**config.mk**
```make
export PLATFORM = ihp-sg13g2
export DESIGN_NAME = bcd_serial_add_ctrl_flat
export DESIGN_NICKNAME = d
export VERILOG_FILES = /design/src/rtl/bcd_serial_add_ctrl_if.sv /design/src/rtl/bcd_serial_add_ctrl.sv /design/src/flat_wrapper.sv
export SDC_FILE = /design/constraint.sdc
export NUM_CORES = 1
export LEC_CHECK = 0
export BUFFER_PORTS_ARGS = -buffer_cell sg13g2_buf_4
export CAP_MARGIN = 5
export CORE_AREA = 30 30 170 173
export DETAILED_ROUTE_END_ITERATION = 10
export DIE_AREA = 0 0 200 203
export GPL_ROUTABILITY_DRIVEN = 1
export PLACE_DENSITY_LB_ADDON = 0.2
export REMOVE_ABC_BUFFERS = 1
export SLEW_MARGIN = 15
export SYNTH_ARGS = -nofsm -noshare
export SYNTH_HDL_FRONTEND = slang
export SYNTH_SLANG_ARGS = --single-unit
export TNS_END_PERCENT = 1
```
**constraint.sdc**
```tcl
create_clock -name Clock -period 1.8 [get_ports Clock]
set_input_delay 0.09 -clock Clock [delete_from_list [all_inputs] [get_ports Clock]]
set_output_delay 0.09 -clock Clock [all_outputs]
set_load 0.02 [all_outputs]
```
**src/rtl/bcd_serial_add_ctrl_if.sv**
```systemverilog
// Operand/result bundle between the operand capture logic and the serial BCD adder.
// The master side drives the operands and start; the slave side is the adder.
interface bcd_serial_add_ctrl_if #(
  parameter int NDIG = 4
);
  logic              start;
  logic              cin;
  logic [4*NDIG-1:0] A;
  logic [4*NDIG-1:0] B;
  logic [4*NDIG-1:0] SUM;
  logic              COUT;
  logic              busy;
  logic              done;
  logic              err;

  modport master (
    output start, cin, A, B,
    input  SUM, COUT, busy, done, err
  );

  modport slave (
    input  start, cin, A, B,
    output SUM, COUT, busy, done, err
  );
endinterface

```
**src/rtl/bcd_serial_add_ctrl.sv**
```systemverilog
// Digit-serial packed-BCD adder: one shared single-digit BCD stage, LSD first,
// running carry held in a register, start/busy/done handshake.
module bcd_serial_add_ctrl #(
  parameter int NDIG = 4
) (
  input  logic                 Clock,
  input  logic                 Reset,
  bcd_serial_add_ctrl_if.slave bus
);

  localparam int CW = (NDIG > 1) ? $clog2(NDIG) : 1;
  localparam logic [CW-1:0] LAST = CW'(NDIG - 1);

  typedef enum logic [1:0] {S_IDLE, S_ADD, S_DONE} state_e;
  typedef logic [NDIG-1:0][3:0] digits_t;

  state_e        state_q, state_d;
  logic [CW-1:0] count_q, count_d;
  logic          carry_q, carry_d;
  digits_t       a_q, a_d;
  digits_t       b_q, b_d;
  digits_t       sum_q, sum_d;
  logic          cout_q, cout_d;
  logic          err_q, err_d;
  logic          busy_q, busy_d;
  logic          done_q, done_d;

  logic [3:0] a_dig, b_dig, dig;
  logic [4:0] s, s_adj;
  logic       dig_carry;

  // Shared single-digit stage: binary sum, then +6 correction above 9.
  always_comb begin
    a_dig     = a_q[count_q];
    b_dig     = b_q[count_q];
    s         = {1'b0, a_dig} + {1'b0, b_dig} + {4'b0, carry_q};
    s_adj     = s + 5'd6;
    dig_carry = (s > 5'd9);
    dig       = dig_carry ? s_adj[3:0] : s[3:0];
  end

  always_comb begin
    // NOTE: every _d gets its hold value first, so no path through the case leaves one unassigned and no latch is inferred.
    state_d = state_q;
    count_d = count_q;
    carry_d = carry_q;
    a_d     = a_q;
    b_d     = b_q;
    sum_d   = sum_q;
    cout_d  = cout_q;
    err_d   = err_q;

    unique case (state_q)
      S_IDLE: begin
        if (bus.start) begin
          a_d     = bus.A;
          b_d     = bus.B;
          carry_d = bus.cin;
          sum_d   = '0;
          cout_d  = 1'b0;
          err_d   = 1'b0;
          count_d = '0;
          state_d = S_ADD;
        end
      end
      S_ADD: begin
        sum_d[count_q] = dig;
        carry_d        = dig_carry;
        err_d          = err_q | (a_dig > 4'd9) | (b_dig > 4'd9);
        if (count_q == LAST) begin
          cout_d  = dig_carry;
          state_d = S_DONE;
        end else begin
          count_d = count_q + CW'(1);
        end
      end
      S_DONE:  state_d = S_IDLE;
      default: state_d = S_IDLE;
    endcase

    // Handshake outputs are registered, derived from the next state.
    busy_d = (state_d != S_IDLE);
    done_d = (state_d == S_DONE);
  end

  // NOTE: state is updated with non-blocking assignments so every flop samples pre-edge values; blocking ones would create order-dependent races.
  always_ff @(posedge Clock) begin
    if (Reset) begin
      state_q <= S_IDLE;
      count_q <= '0;
      carry_q <= 1'b0;
      a_q     <= '0;
      b_q     <= '0;
      sum_q   <= '0;
      cout_q  <= 1'b0;
      err_q   <= 1'b0;
      busy_q  <= 1'b0;
      done_q  <= 1'b0;
    end else begin
      state_q <= state_d;
      count_q <= count_d;
      carry_q <= carry_d;
      a_q     <= a_d;
      b_q     <= b_d;
      sum_q   <= sum_d;
      cout_q  <= cout_d;
      err_q   <= err_d;
      busy_q  <= busy_d;
      done_q  <= done_d;
    end
  end

  assign bus.SUM  = sum_q;
  assign bus.COUT = cout_q;
  assign bus.err  = err_q;
  assign bus.busy = busy_q;
  assign bus.done = done_q;

endmodule

```
**src/flat_wrapper.sv**
```systemverilog
// flat-port wrapper written by rule: the top's interface ports become plain ports
module bcd_serial_add_ctrl_flat 
#(
  parameter int NDIG = 4
)
  (Clock, Reset, bus_start, bus_cin, bus_A, bus_B, bus_SUM, bus_COUT, bus_busy, bus_done, bus_err);
  bcd_serial_add_ctrl_if #(.NDIG(NDIG)) bus_i ();
  input  logic Clock;
  input  logic Reset;
  input wire logic [$bits(bus_i.start)-1:0] bus_start;
  input wire logic [$bits(bus_i.cin)-1:0] bus_cin;
  input wire logic [$bits(bus_i.A)-1:0] bus_A;
  input wire logic [$bits(bus_i.B)-1:0] bus_B;
  output wire logic [$bits(bus_i.SUM)-1:0] bus_SUM;
  output wire logic [$bits(bus_i.COUT)-1:0] bus_COUT;
  output wire logic [$bits(bus_i.busy)-1:0] bus_busy;
  output wire logic [$bits(bus_i.done)-1:0] bus_done;
  output wire logic [$bits(bus_i.err)-1:0] bus_err;
  assign bus_i.start = bus_start;
  assign bus_i.cin = bus_cin;
  assign bus_i.A = bus_A;
  assign bus_i.B = bus_B;
  assign bus_SUM = bus_i.SUM;
  assign bus_COUT = bus_i.COUT;
  assign bus_busy = bus_i.busy;
  assign bus_done = bus_i.done;
  assign bus_err = bus_i.err;
  bcd_serial_add_ctrl #(.NDIG(NDIG)) u_core (.Clock(Clock), .Reset(Reset), .bus(bus_i));
endmodule
```
==> impl_results.md, run 1 <==
* Initial antenna violation count at 0
* CP dominant cell by count: buf_1
* Synth Cell Area at 0.005768 mm2
* Power per cell area at 371.1 mW/mm2
* Number of global-route vias before repair at 3103
* Endpoints failing hold at 0
* Critical Path RT at 1.83 ns
* Initial cell density of the core at 29.53%
* H-tree depth at 3
* Clock latency on the worst-skew pair at 0.18 ns
* Avg Cell Area, Syn at 15.72 um2
* Hold Crit Class: in2reg
* Clock Skews at 0.001770 ns
* Final worst-path setup slack at 0.01017 ns
* Final #Nets at 569
* First-pass GRT wire length at 19.93 mm
* Crit path max-delay family: buffers and inverters
* DR iter-0 viols at 124
* Root Driver: buf_8
* Worst path bufs/invs at 5
* DRC Markers at 0
* Via count at 3082
* RePlAce Congestion at 0.5090
* Slew margin rel. at 88.16%
* Seq cells post-synth at 56
* CTS clk-pin slew, worst paths at 0.03 ns
* CTS buffer count at 9
* Setup-failing EPs final at 0
* VDD IR-drop max at 3907 uV
* Wire per inst at 25.00 um
* Dpl hpwl at 10.63 mm
* CTS tree: built
* Critical path, cell by cell: buf_8, mux4_1, buf_1, a22oi_1, buf_1, a21o_1, buf_1, nand4_1, nand3b_1, buf_4, nor4_2, nor4_1
* Tightest Pin Transition at 0.2968 ns
* GR Overflow Total at 0
* Critical path arrival at 1.82 ns
* Drt total wl at 13.28 mm
* Crit path from: u_core.count_q[0]
* Tot GR Track Use at 4.337%
* Critical path class: reg2reg
* CTS Buffer Depth at 2
* Post-synthesis sequential area ratio at 47.57%
* F_max at 558.7 MHz
* Core box area at 0.01954 mm2
* Vias per cell at 5.804
* Crit path time final at 1.790 ns
* Fin crit share at 99.43%
* CP max-delay cell: mux4_1
* Post-route antenna net violation count at 0
* Ys Warns at 1
* # IOs at 56
* Final Max Tran Viols at 0
* Hold_ws at 0.08133 ns
* Fill cell count at 1274
* Crit-path max FO at 5
* Pin count of the biggest net entering global routing at 9
* Diode count at 0
* N_taps at 0
* RSZ-0062 raised after global routing: true
* CP Launch Type: flop
* Max cap viols at 0
* # hold bufs at CTS at 0
* Max-fanout violation count at 0
* DIE HEIGHT at 203 um
* DIE WIDTH at 200 um
* CP Capture Type: flop
* DR pass1 iterations at 4
* DIE AREA at 0.04060 mm2
* Synthesis-to-layout area growth at 32.21%
* Tot Pwr at 2.830 mW
* HP Start: bus_B[7]
* Leak at 774.8 nW
* Dpl ws at -0.03154 ns
* Max stage delay on crit path at 0.29 ns
* Mapped Cells at 367
* Layout cell share with drive strength beyond 1 at 17.70%
* PortBufs at 55
* R2R Path Start: u_core.count_q[0]
* TritonCTS Sinks at 56
* Status: completed
* # rows at 37
* Post-synth cell types at 28
sequential cells by signal, indices dropped and copies added, names as in the netlist:
| register | flops |
|---|---|
| u_core.a_q | 16 |
| u_core.b_q | 16 |
| u_core.bus.COUT | 1 |
| u_core.bus.SUM | 16 |
| u_core.bus.busy | 1 |
| u_core.bus.err | 1 |
| u_core.carry_q | 1 |
| u_core.count_q | 2 |
| u_core.state_q | 2 |
layout by cell type (no fill, tap or decap), drive strengths merged:
cell	synthesis	layout
a21o	3	3
a21oi	52	52
a221oi	10	10
a22oi	10	10
and2	6	6
and4	5	5
buf	25	134
dfrbpq	56	56
inv	7	7
mux2	1	1
mux4	8	8
nand2	91	91
nand2b	3	3
nand3	12	12
nand3b	1	1
nand4	12	12
nor2	24	24
nor2b	1	1
nor3	4	4
nor4	13	13
o21ai	12	12
or2	3	3
or4	1	1
tiehi	1	56
xnor2	4	4
xor2	2	2
cells in the mapped netlist (all sizes together):
master | instances | area (um2)
a21o | 3 | 38.10
a21oi | 52 | 471.7
a221oi | 10 | 145.2
a22oi | 10 | 108.5
and2 | 6 | 54.43
and4 | 5 | 72.58
buf | 25 | 226.8
dfrbpq | 56 | 2743
inv | 7 | 38.10
mux2 | 1 | 18.14
mux4 | 8 | 304.8
nand2 | 91 | 660.4
nand2b | 3 | 27.22
nand3 | 12 | 108.9
nand3b | 1 | 12.70
nand4 | 12 | 130.6
nor2 | 24 | 174.2
nor2b | 1 | 9.072
nor3 | 4 | 36.29
nor4 | 13 | 141.5
o21ai | 12 | 108.9
or2 | 3 | 27.22
or4 | 1 | 14.52
tiehi | 1 | 7.258
xnor2 | 4 | 58.06
xor2 | 2 | 29.03
layout make-up:
| class | count | area (um2) | share of cell area, % |
|---|---|---|---|
| Multi-Input combinational cell | 278 | 2849 | 37.35 |
| Sequential cell | 56 | 2747 | 36.02 |
| Timing Repair Buffer | 125 | 1374 | 18.01 |
| Tie cell | 56 | 406.4 | 5.330 |
| Clock buffer | 9 | 212.3 | 2.784 |
| Inverter | 7 | 38.10 | 0.4996 |
kinds of logic after synthesis:
| logic type | share of synthesized area (%) |
|---|---|
| AND/OR/NAND/NOR | 25.48 |
| multiplexers | 5.600 |
| AO/OA/AOI/OAI | 15.12 |
| other | 0.1258 |
| buffers and inverters | 4.593 |
| flip-flops | 47.57 |
| XOR/XNOR | 1.510 |
routing by layer:
metal | wire length, um | track usage (%) | vias to the layer above | share of wire [%]
Metal2 | 7454 | 11.22 | 1338 | 56
Metal3 | 5405 | 6.568 | 93 | 41
Metal1 | - | - | 1646 | -
Metal5 | 32 | 0 | - | 0.24
Metal4 | 385 | 0 | 5 | 2.9
where the power goes:
part	switching (mW)	internal (mW)
sequential	0.0205	1.75
clock	0.282	0.368
combinational	0.225	0.181
worst reg2reg max path, stage delays in order, from the launching register on:
cell,delay (ns)
dfrbpq_2,0.19
buf_8,0.09
mux4_1,0.29
buf_1,0.10
a22oi_1,0.14
buf_1,0.12
a21o_1,0.12
buf_1,0.10
nand4_1,0.12
nand3b_1,0.08
buf_4,0.12
nor4_2,0.04
nor4_1,0.14
what timing repair did:
action / 4_1_cts / 5_1_grt
gates resized for setup: 2 / 22
setup buffers: 0 / 16
setup endpoints to repair: 8 / 12
pin swaps: 3 / 20
metrics by stage:
step	util (%)	cell area [um2]	cells	TNS, ns
2_1_floorplan	-	5940	397	-4.843
3_3_place_gp	36.62	7154	506	-0.07436
3_5_place_dp	36.62	7154	506	-0.1252
4_1_cts	37.73	7370	515	0
5_1_grt	39.04	7626	531	-0.3450
6_report	39.04	7626	531	0
final timing paths:
| kind | slack (ns) | depth (start not counted) | end |
|---|---|---|---|
| max | 0.01 | 12 | u_core.bus.SUM[11] |
| max reg2reg | 0.01 | 12 | u_core.bus.SUM[11] |
| min | 0.08 | 3 | u_core.b_q[7] |
| min reg2reg | 0.30 | 2 | u_core.a_q[10] |
No activity file was read; power rests on OpenSTA's default activity.
==> inputs of run 2 (changes only) <==
CELL_PAD_IN_SITES_DETAIL_PLACEMENT = 0   (was unset)
CELL_PAD_IN_SITES_GLOBAL_PLACEMENT = 1   (was unset)
CORE_AREA = 22 22 162 165   (was 30 30 170 173)
DIE_AREA = 0 0 184 187   (was 0 0 200 203)
==> run 2 against run 1 <==
Non-clock buffer count stayed put. Via count is 0.84% lower. Clock power is 1% higher. Critical endpoint is now u_core.bus.SUM[7]. Largest cell class unchanged.
==> impl_results.md, run 2 (synthesis results as in run 1) <==
* VDD IR-drop max at 5200 uV
* Finished Layout Cells at 531
* DR pass1 iterations at 4
* CTS tree: built
* RePlAce Congestion at 0.4995
* Final Max Tran Viols at 0
* GR Overflow Total at 0
* # IOs at 56
* DIE WIDTH at 184 um
* Slew margin rel. at 88.50%
* Synthesis-to-layout area growth at 31.52%
* # rows at 37
* Tightest Pin Transition at 0.2884 ns
* First-pass GRT wire length at 20.09 mm
* Clock Skews at 0.004603 ns
* DR iter-0 viols at 128
* Vias per cell at 5.755
* WL Metal3 at 5.710 mm
* Final #Nets at 569
* Crit path time final at 1.771 ns
* Max-fanout violation count at 0
* Tot Pwr at 2.836 mW
* Pin count of the biggest net entering global routing at 9
* Dpl hpwl at 10.44 mm
* Post-route antenna net violation count at 0
* Critical path arrival at 1.82 ns
* Leak at 775.7 nW
* Root Driver: buf_8
* CTS clk-pin slew, worst paths at 0.03 ns
* Setup-failing EPs final at 0
* RSZ-0062 raised after global routing: true
* Power per cell area at 373.9 mW/mm2
* CP Launch Type: flop
* TritonCTS Sinks at 56
* Critical path class: reg2reg
* Placed insts at 512
* Status: completed
* DRC Markers at 0
* Final worst-path setup slack at 0.02921 ns
* Layout cell share with drive strength beyond 1 at 16.95%
* PortBufs at 55
* N_taps at 0
* Core box area at 0.01954 mm2
* Most common cell after layout, fill and taps aside: nand2_1
* Metal2 Routed Length at 6.762 mm
* Wire per inst at 24.36 um
* Crit-path max FO at 8
* Drt total wl at 12.94 mm
* # hold bufs at CTS at 0
* CTS buffer count at 9
* H-tree depth at 3
* Clock latency on the worst-skew pair at 0.18 ns
* Via count at 3056
* Tot GR Track Use at 5.136%
* CP Capture Type: flop
* Top sig layer: Metal4
* Endpoints failing hold at 0
* Fin crit share at 98.38%
* Hold Crit Class: in2reg
* Initial cell density of the core at 29.53%
* Diode count at 0
* Number of global-route vias before repair at 3210
* Hold_ws at 0.08164 ns
* Dpl ws at 0.05230 ns
* CTS Buffer Depth at 2
* Max cap viols at 0
* DIE HEIGHT at 187 um
* F_max at 564.7 MHz
* DIE AREA at 0.03441 mm2
* Most frequent cells in the layout: nand2_1 (89), buf_4 (58), dfrbpq_1 (56), tiehi (56), buf_1 (52)
* Metal4 WL post-DR at 464 um
* Critical Path RT at 1.85 ns
* Initial antenna violation count at 0
==> run 2: cell count changes in the layout (fill, tap and decap cells not counted), moves of 2 or more <==
| cell | before | now |
|---|---|---|
| dfrbpq_1 | 54 | 56 |
| dfrbpq_2 | 2 | 0 |
| nand2_1 | 91 | 89 |
| nand2_2 | 0 | 2 |
| nor4_1 | 5 | 11 |
| nor4_2 | 8 | 2 |
==> run 2: where the power goes <==
part           total, mW  switching [mW]  internal [mW]
logic              0.406           0.223          0.183
clock network      0.659           0.290          0.368
registers           1.77          0.0206           1.75
==> run 2: worst paths after layout <==
path	from	endpoint	slack [ns]	cells past startpoint
worst max register to register	u_core.count_q[0]	u_core.bus.SUM[7]	0.03	10
worst min-delay path	Reset	u_core.b_q[1]	0.08	2
worst max-delay path	u_core.count_q[0]	u_core.bus.SUM[7]	0.03	10
worst min register to register	u_core.b_q[11]	u_core.b_q[11]	0.30	2
==> run 2: per-layer routing <==
| metal | GRT usage (%) | vias to the layer above |
|---|---|---|
| Metal5 | 0 | - |
| Metal4 | 0 | 0 |
| Metal3 | 8.247 | 70 |
| Metal2 | 12.87 | 1350 |
| Metal1 | - | 1636 |
==> run 2: repair_timing <==
| action | CTS | global route |
|---|---|---|
| endpoints found under the setup margin | 0 | 14 |
| gates resized for setup | 0 | 15 |
| setup buffers | 0 | 10 |
==> run 2: stage by stage <==
| stage | util (%) | cell area, um2 | TNS [ns] |
|---|---|---|---|
| final | 38.83 | 7586 | 0 |
| after global routing | 38.83 | 7586 | -0.9163 |
| after CTS | 38.07 | 7437 | 0 |
| after detailed placement | 36.98 | 7225 | 0 |
| after global placement | 36.98 | 7225 | 0 |
| after floorplan | - | 5940 | -4.843 |
==> run 2: layout make-up <==
type,instances,area (um2)
fillers,1282,11950
multi-input cells,278,2801
flip-flops and latches,56,2743
repair buffers,125,1384
tie cells,56,406.4
clock buffers,9,212.3
inverters,7,38.10
==> run 2: critical path, stage by stage, from the launching register on <==
cell and delay, ns:
dfrbpq_1 0.19, buf_8 0.10, mux4_1 0.24, o21ai_1 0.12, buf_2 0.13, buf_2 0.13
a221oi_1 0.09, and4_1 0.11, or4_1 0.27, nor4_1 0.18, nor4_1 0.08
==> inputs of run 3 (changes only) <==
CTS_BUF_LIST = sg13g2_buf_16   (was unset)
clock period = 1.94 ns   (was 1.8 ns; I/O delays follow)
==> run 3 against run 2 <==
Clock-buffer cell count unchanged. Worst hold slack improved by 0.016 ns. Fmax decreased by 4.3%. Setup slack better by 0.061 ns. Non-clock buffer count fell by 23. First-iteration DRC count up 41%. Sequential share of layout area rose by 0.36 points. Largest cell class unchanged. Highest routed layer is now Metal5.
==> impl_results.md, run 3 (synthesis results as in run 1) <==
* Tot GR Track Use at 5.176%
* Fill cell count at 1278
* RePlAce Congestion at 0.4958
* Slew margin rel. at 85.22%
* Clock Skews at 0.008048 ns
* N_taps at 0
* Crit-path max FO at 7
* Hold Crit Class: in2reg
* CP Capture Type: flop
* DR iter-0 viols at 180
* Diode count at 0
* TritonCTS Sinks at 56
* Critical path arrival at 1.87 ns
* Most frequent cells in the layout: nand2_1 (91), buf_4 (57), tiehi (56)
* Clock latency on the worst-skew pair at 0.17 ns
* Initial cell density of the core at 29.53%
* RSZ-0062 raised after global routing: false
* Switching share of power at 18.07%
* Crit path time final at 1.849 ns
* Core box area at 0.01954 mm2
* Combinational Power Share at 11.5%
* Final Max Tran Viols at 0
* CP Launch Type: flop
* Power per cell area at 397.5 mW/mm2
* Post-route antenna net violation count at 0
* Metal2 Routed Length at 6.755 mm
* Critical path class: reg2reg
* Root Driver: buf_16
* Internal at 2.447 mW
* Critical Path RT at 1.96 ns
* WL Metal3 at 5.447 mm
* R2R Path Start: u_core.count_q[0]
* # IOs at 56
* Number of global-route vias before repair at 3134
* Worst r2r dst: u_core.bus.SUM[3]
* Max stage delay on crit path at 0.32 ns
* Final #Nets at 546
* DRC Markers at 0
* Initial antenna violation count at 0
* H-tree depth at 3
* DIE HEIGHT at 187 um
* DIE AREA at 0.03441 mm2
* Area after DPL at 0.007054 mm2
* Vias per cell at 5.898
* CTS Buffer Depth at 2
* Drt total wl at 12.69 mm
* P_sw at 0.5399 mW
* Critical Path End: u_core.bus.SUM[3]
* Fin crit share at 95.33%
* Max cap viols at 0
* Endpoints failing hold at 0
* PortBufs at 55
* Pin count of the biggest net entering global routing at 9
* CTS buffer count at 9
* Top sig layer: Metal5
* DR pass1 iterations at 4
* Max-fanout violation count at 0
* Hold_ws at 0.09761 ns
* CP dominant cell by count: nor4_1
* Setup-failing EPs final at 0
* Via count at 2996
* Most common cell after layout, fill and taps aside: nand2_1
* DIE WIDTH at 184 um
* Status: completed
* Placed insts at 494
* CTS tree: built
* CTS clk-pin slew, worst paths at 0.02 ns
* Wire per inst at 24.98 um
* Part of the power in registers at 55.2%
* Critical path, cell by cell: buf_4, mux4_1, inv_1, nand4_1, buf_1, a221oi_1, nand3b_1, nor4_1, nor4_1
* # rows at 37
* Clock share of power at 33.3%
* Leak at 782.9 nW
* Tightest Pin Transition at 0.3707 ns
* Layout cell share with drive strength beyond 1 at 14.17%
* GR Overflow Total at 0
* Finished Layout Cells at 508
* Metal4 WL post-DR at 474 um
* First-pass GRT wire length at 20.16 mm
* VDD IR-drop max at 3738 uV
* F_max at 540.7 MHz
* Synthesis-to-layout area growth at 30.32%
* CP max-delay cell: mux4_1
* Crit path from: u_core.count_q[0]
* Worst reg2reg path depth at 9
* Reg2reg setup slack at 0.09 ns
* Dpl hpwl at 10.32 mm
* Final Cell Area at 0.007517 mm2
-- run 3: cell types whose count changed in the layout (fill, tap and decap cells not counted), moves of 2 or more --
cell     before  now
buf_1        52   41
buf_16        0    9
buf_2        13    4
buf_8        11    0
nand2_1      89   91
nand2_2       2    0
nor4_1       11   13
nor4_2        2    0
-- run 3: routing by layer --
| layer | track usage (%) | vias to the layer above |
|---|---|---|
| Metal4 | 0.1072 | 5 |
| Metal1 | - | 1598 |
| Metal2 | 13.13 | 1320 |
| Metal5 | 0 | - |
| Metal3 | 8.116 | 73 |
-- run 3: critical path: cells and delay by family, from the launching register on --
kind            cells  cell delay [ns]
simple gates        4             0.56
buf+inv             3             0.42
mux                 1             0.32
flops               1             0.25
compound gates      1             0.16
-- run 3: worst min path at each step --
stage,from,endpoint,slack [ns],cells after the start
after floorplan,Reset,u_core.a_q[0],0.15,1
after global placement,Reset,u_core.b_q[1],0.27,2
after detailed placement,bus_B[6],u_core.b_q[6],0.27,3
after CTS,bus_B[6],u_core.b_q[6],0.07,3
after global routing,bus_B[6],u_core.b_q[6],0.07,3
final,Reset,u_core.b_q[1],0.1,2
-- run 3: repair_timing --
item                       CTS  global route
gates resized for setup      1             1
hold buffers                 0             0
setup buffers                1             4
setup endpoints to repair    7            14
pin swaps                    1             2
cloned                       0             0
-- run 3: power by group through the flow --
stage          clock network (mW)  logic (mW)  registers [mW]
3_5_place_dp                    0       0.335            1.66
6_report                    0.996       0.343            1.65
2_1_floorplan                   0       0.185            1.66
5_1_grt                      1.06       0.383            1.65
3_3_place_gp                    0       0.334            1.66
4_1_cts                      1.02       0.339            1.65
-- run 3: cell type report --
cell class | instances | area, um2 | area share [%]
multi-input cells | 278 | 2758 | 36.69
flip-flops and latches | 56 | 2745 | 36.52
repair buffers | 102 | 1161 | 15.45
clock buffers | 9 | 408.2 | 5.431
tie cells | 56 | 406.4 | 5.407
inverters | 7 | 38.10 | 0.5069
-- run 3: stage by stage --
step / total power, mW / TNS, ns / utilization, % / worst slack [ns]
3_3_place_gp: 1.996 / -0.1034 / 36.11 / -0.04108
2_1_floorplan: 1.848 / -2.883 / - / -0.3297
6_report: 2.988 / 0 / 38.48 / 0.09061
5_1_grt: 3.099 / 0 / 38.48 / 0.01793
3_5_place_dp: 1.996 / -0.3913 / 36.11 / -0.08967
4_1_cts: 3.011 / -0.01175 / 38.27 / -0.01175
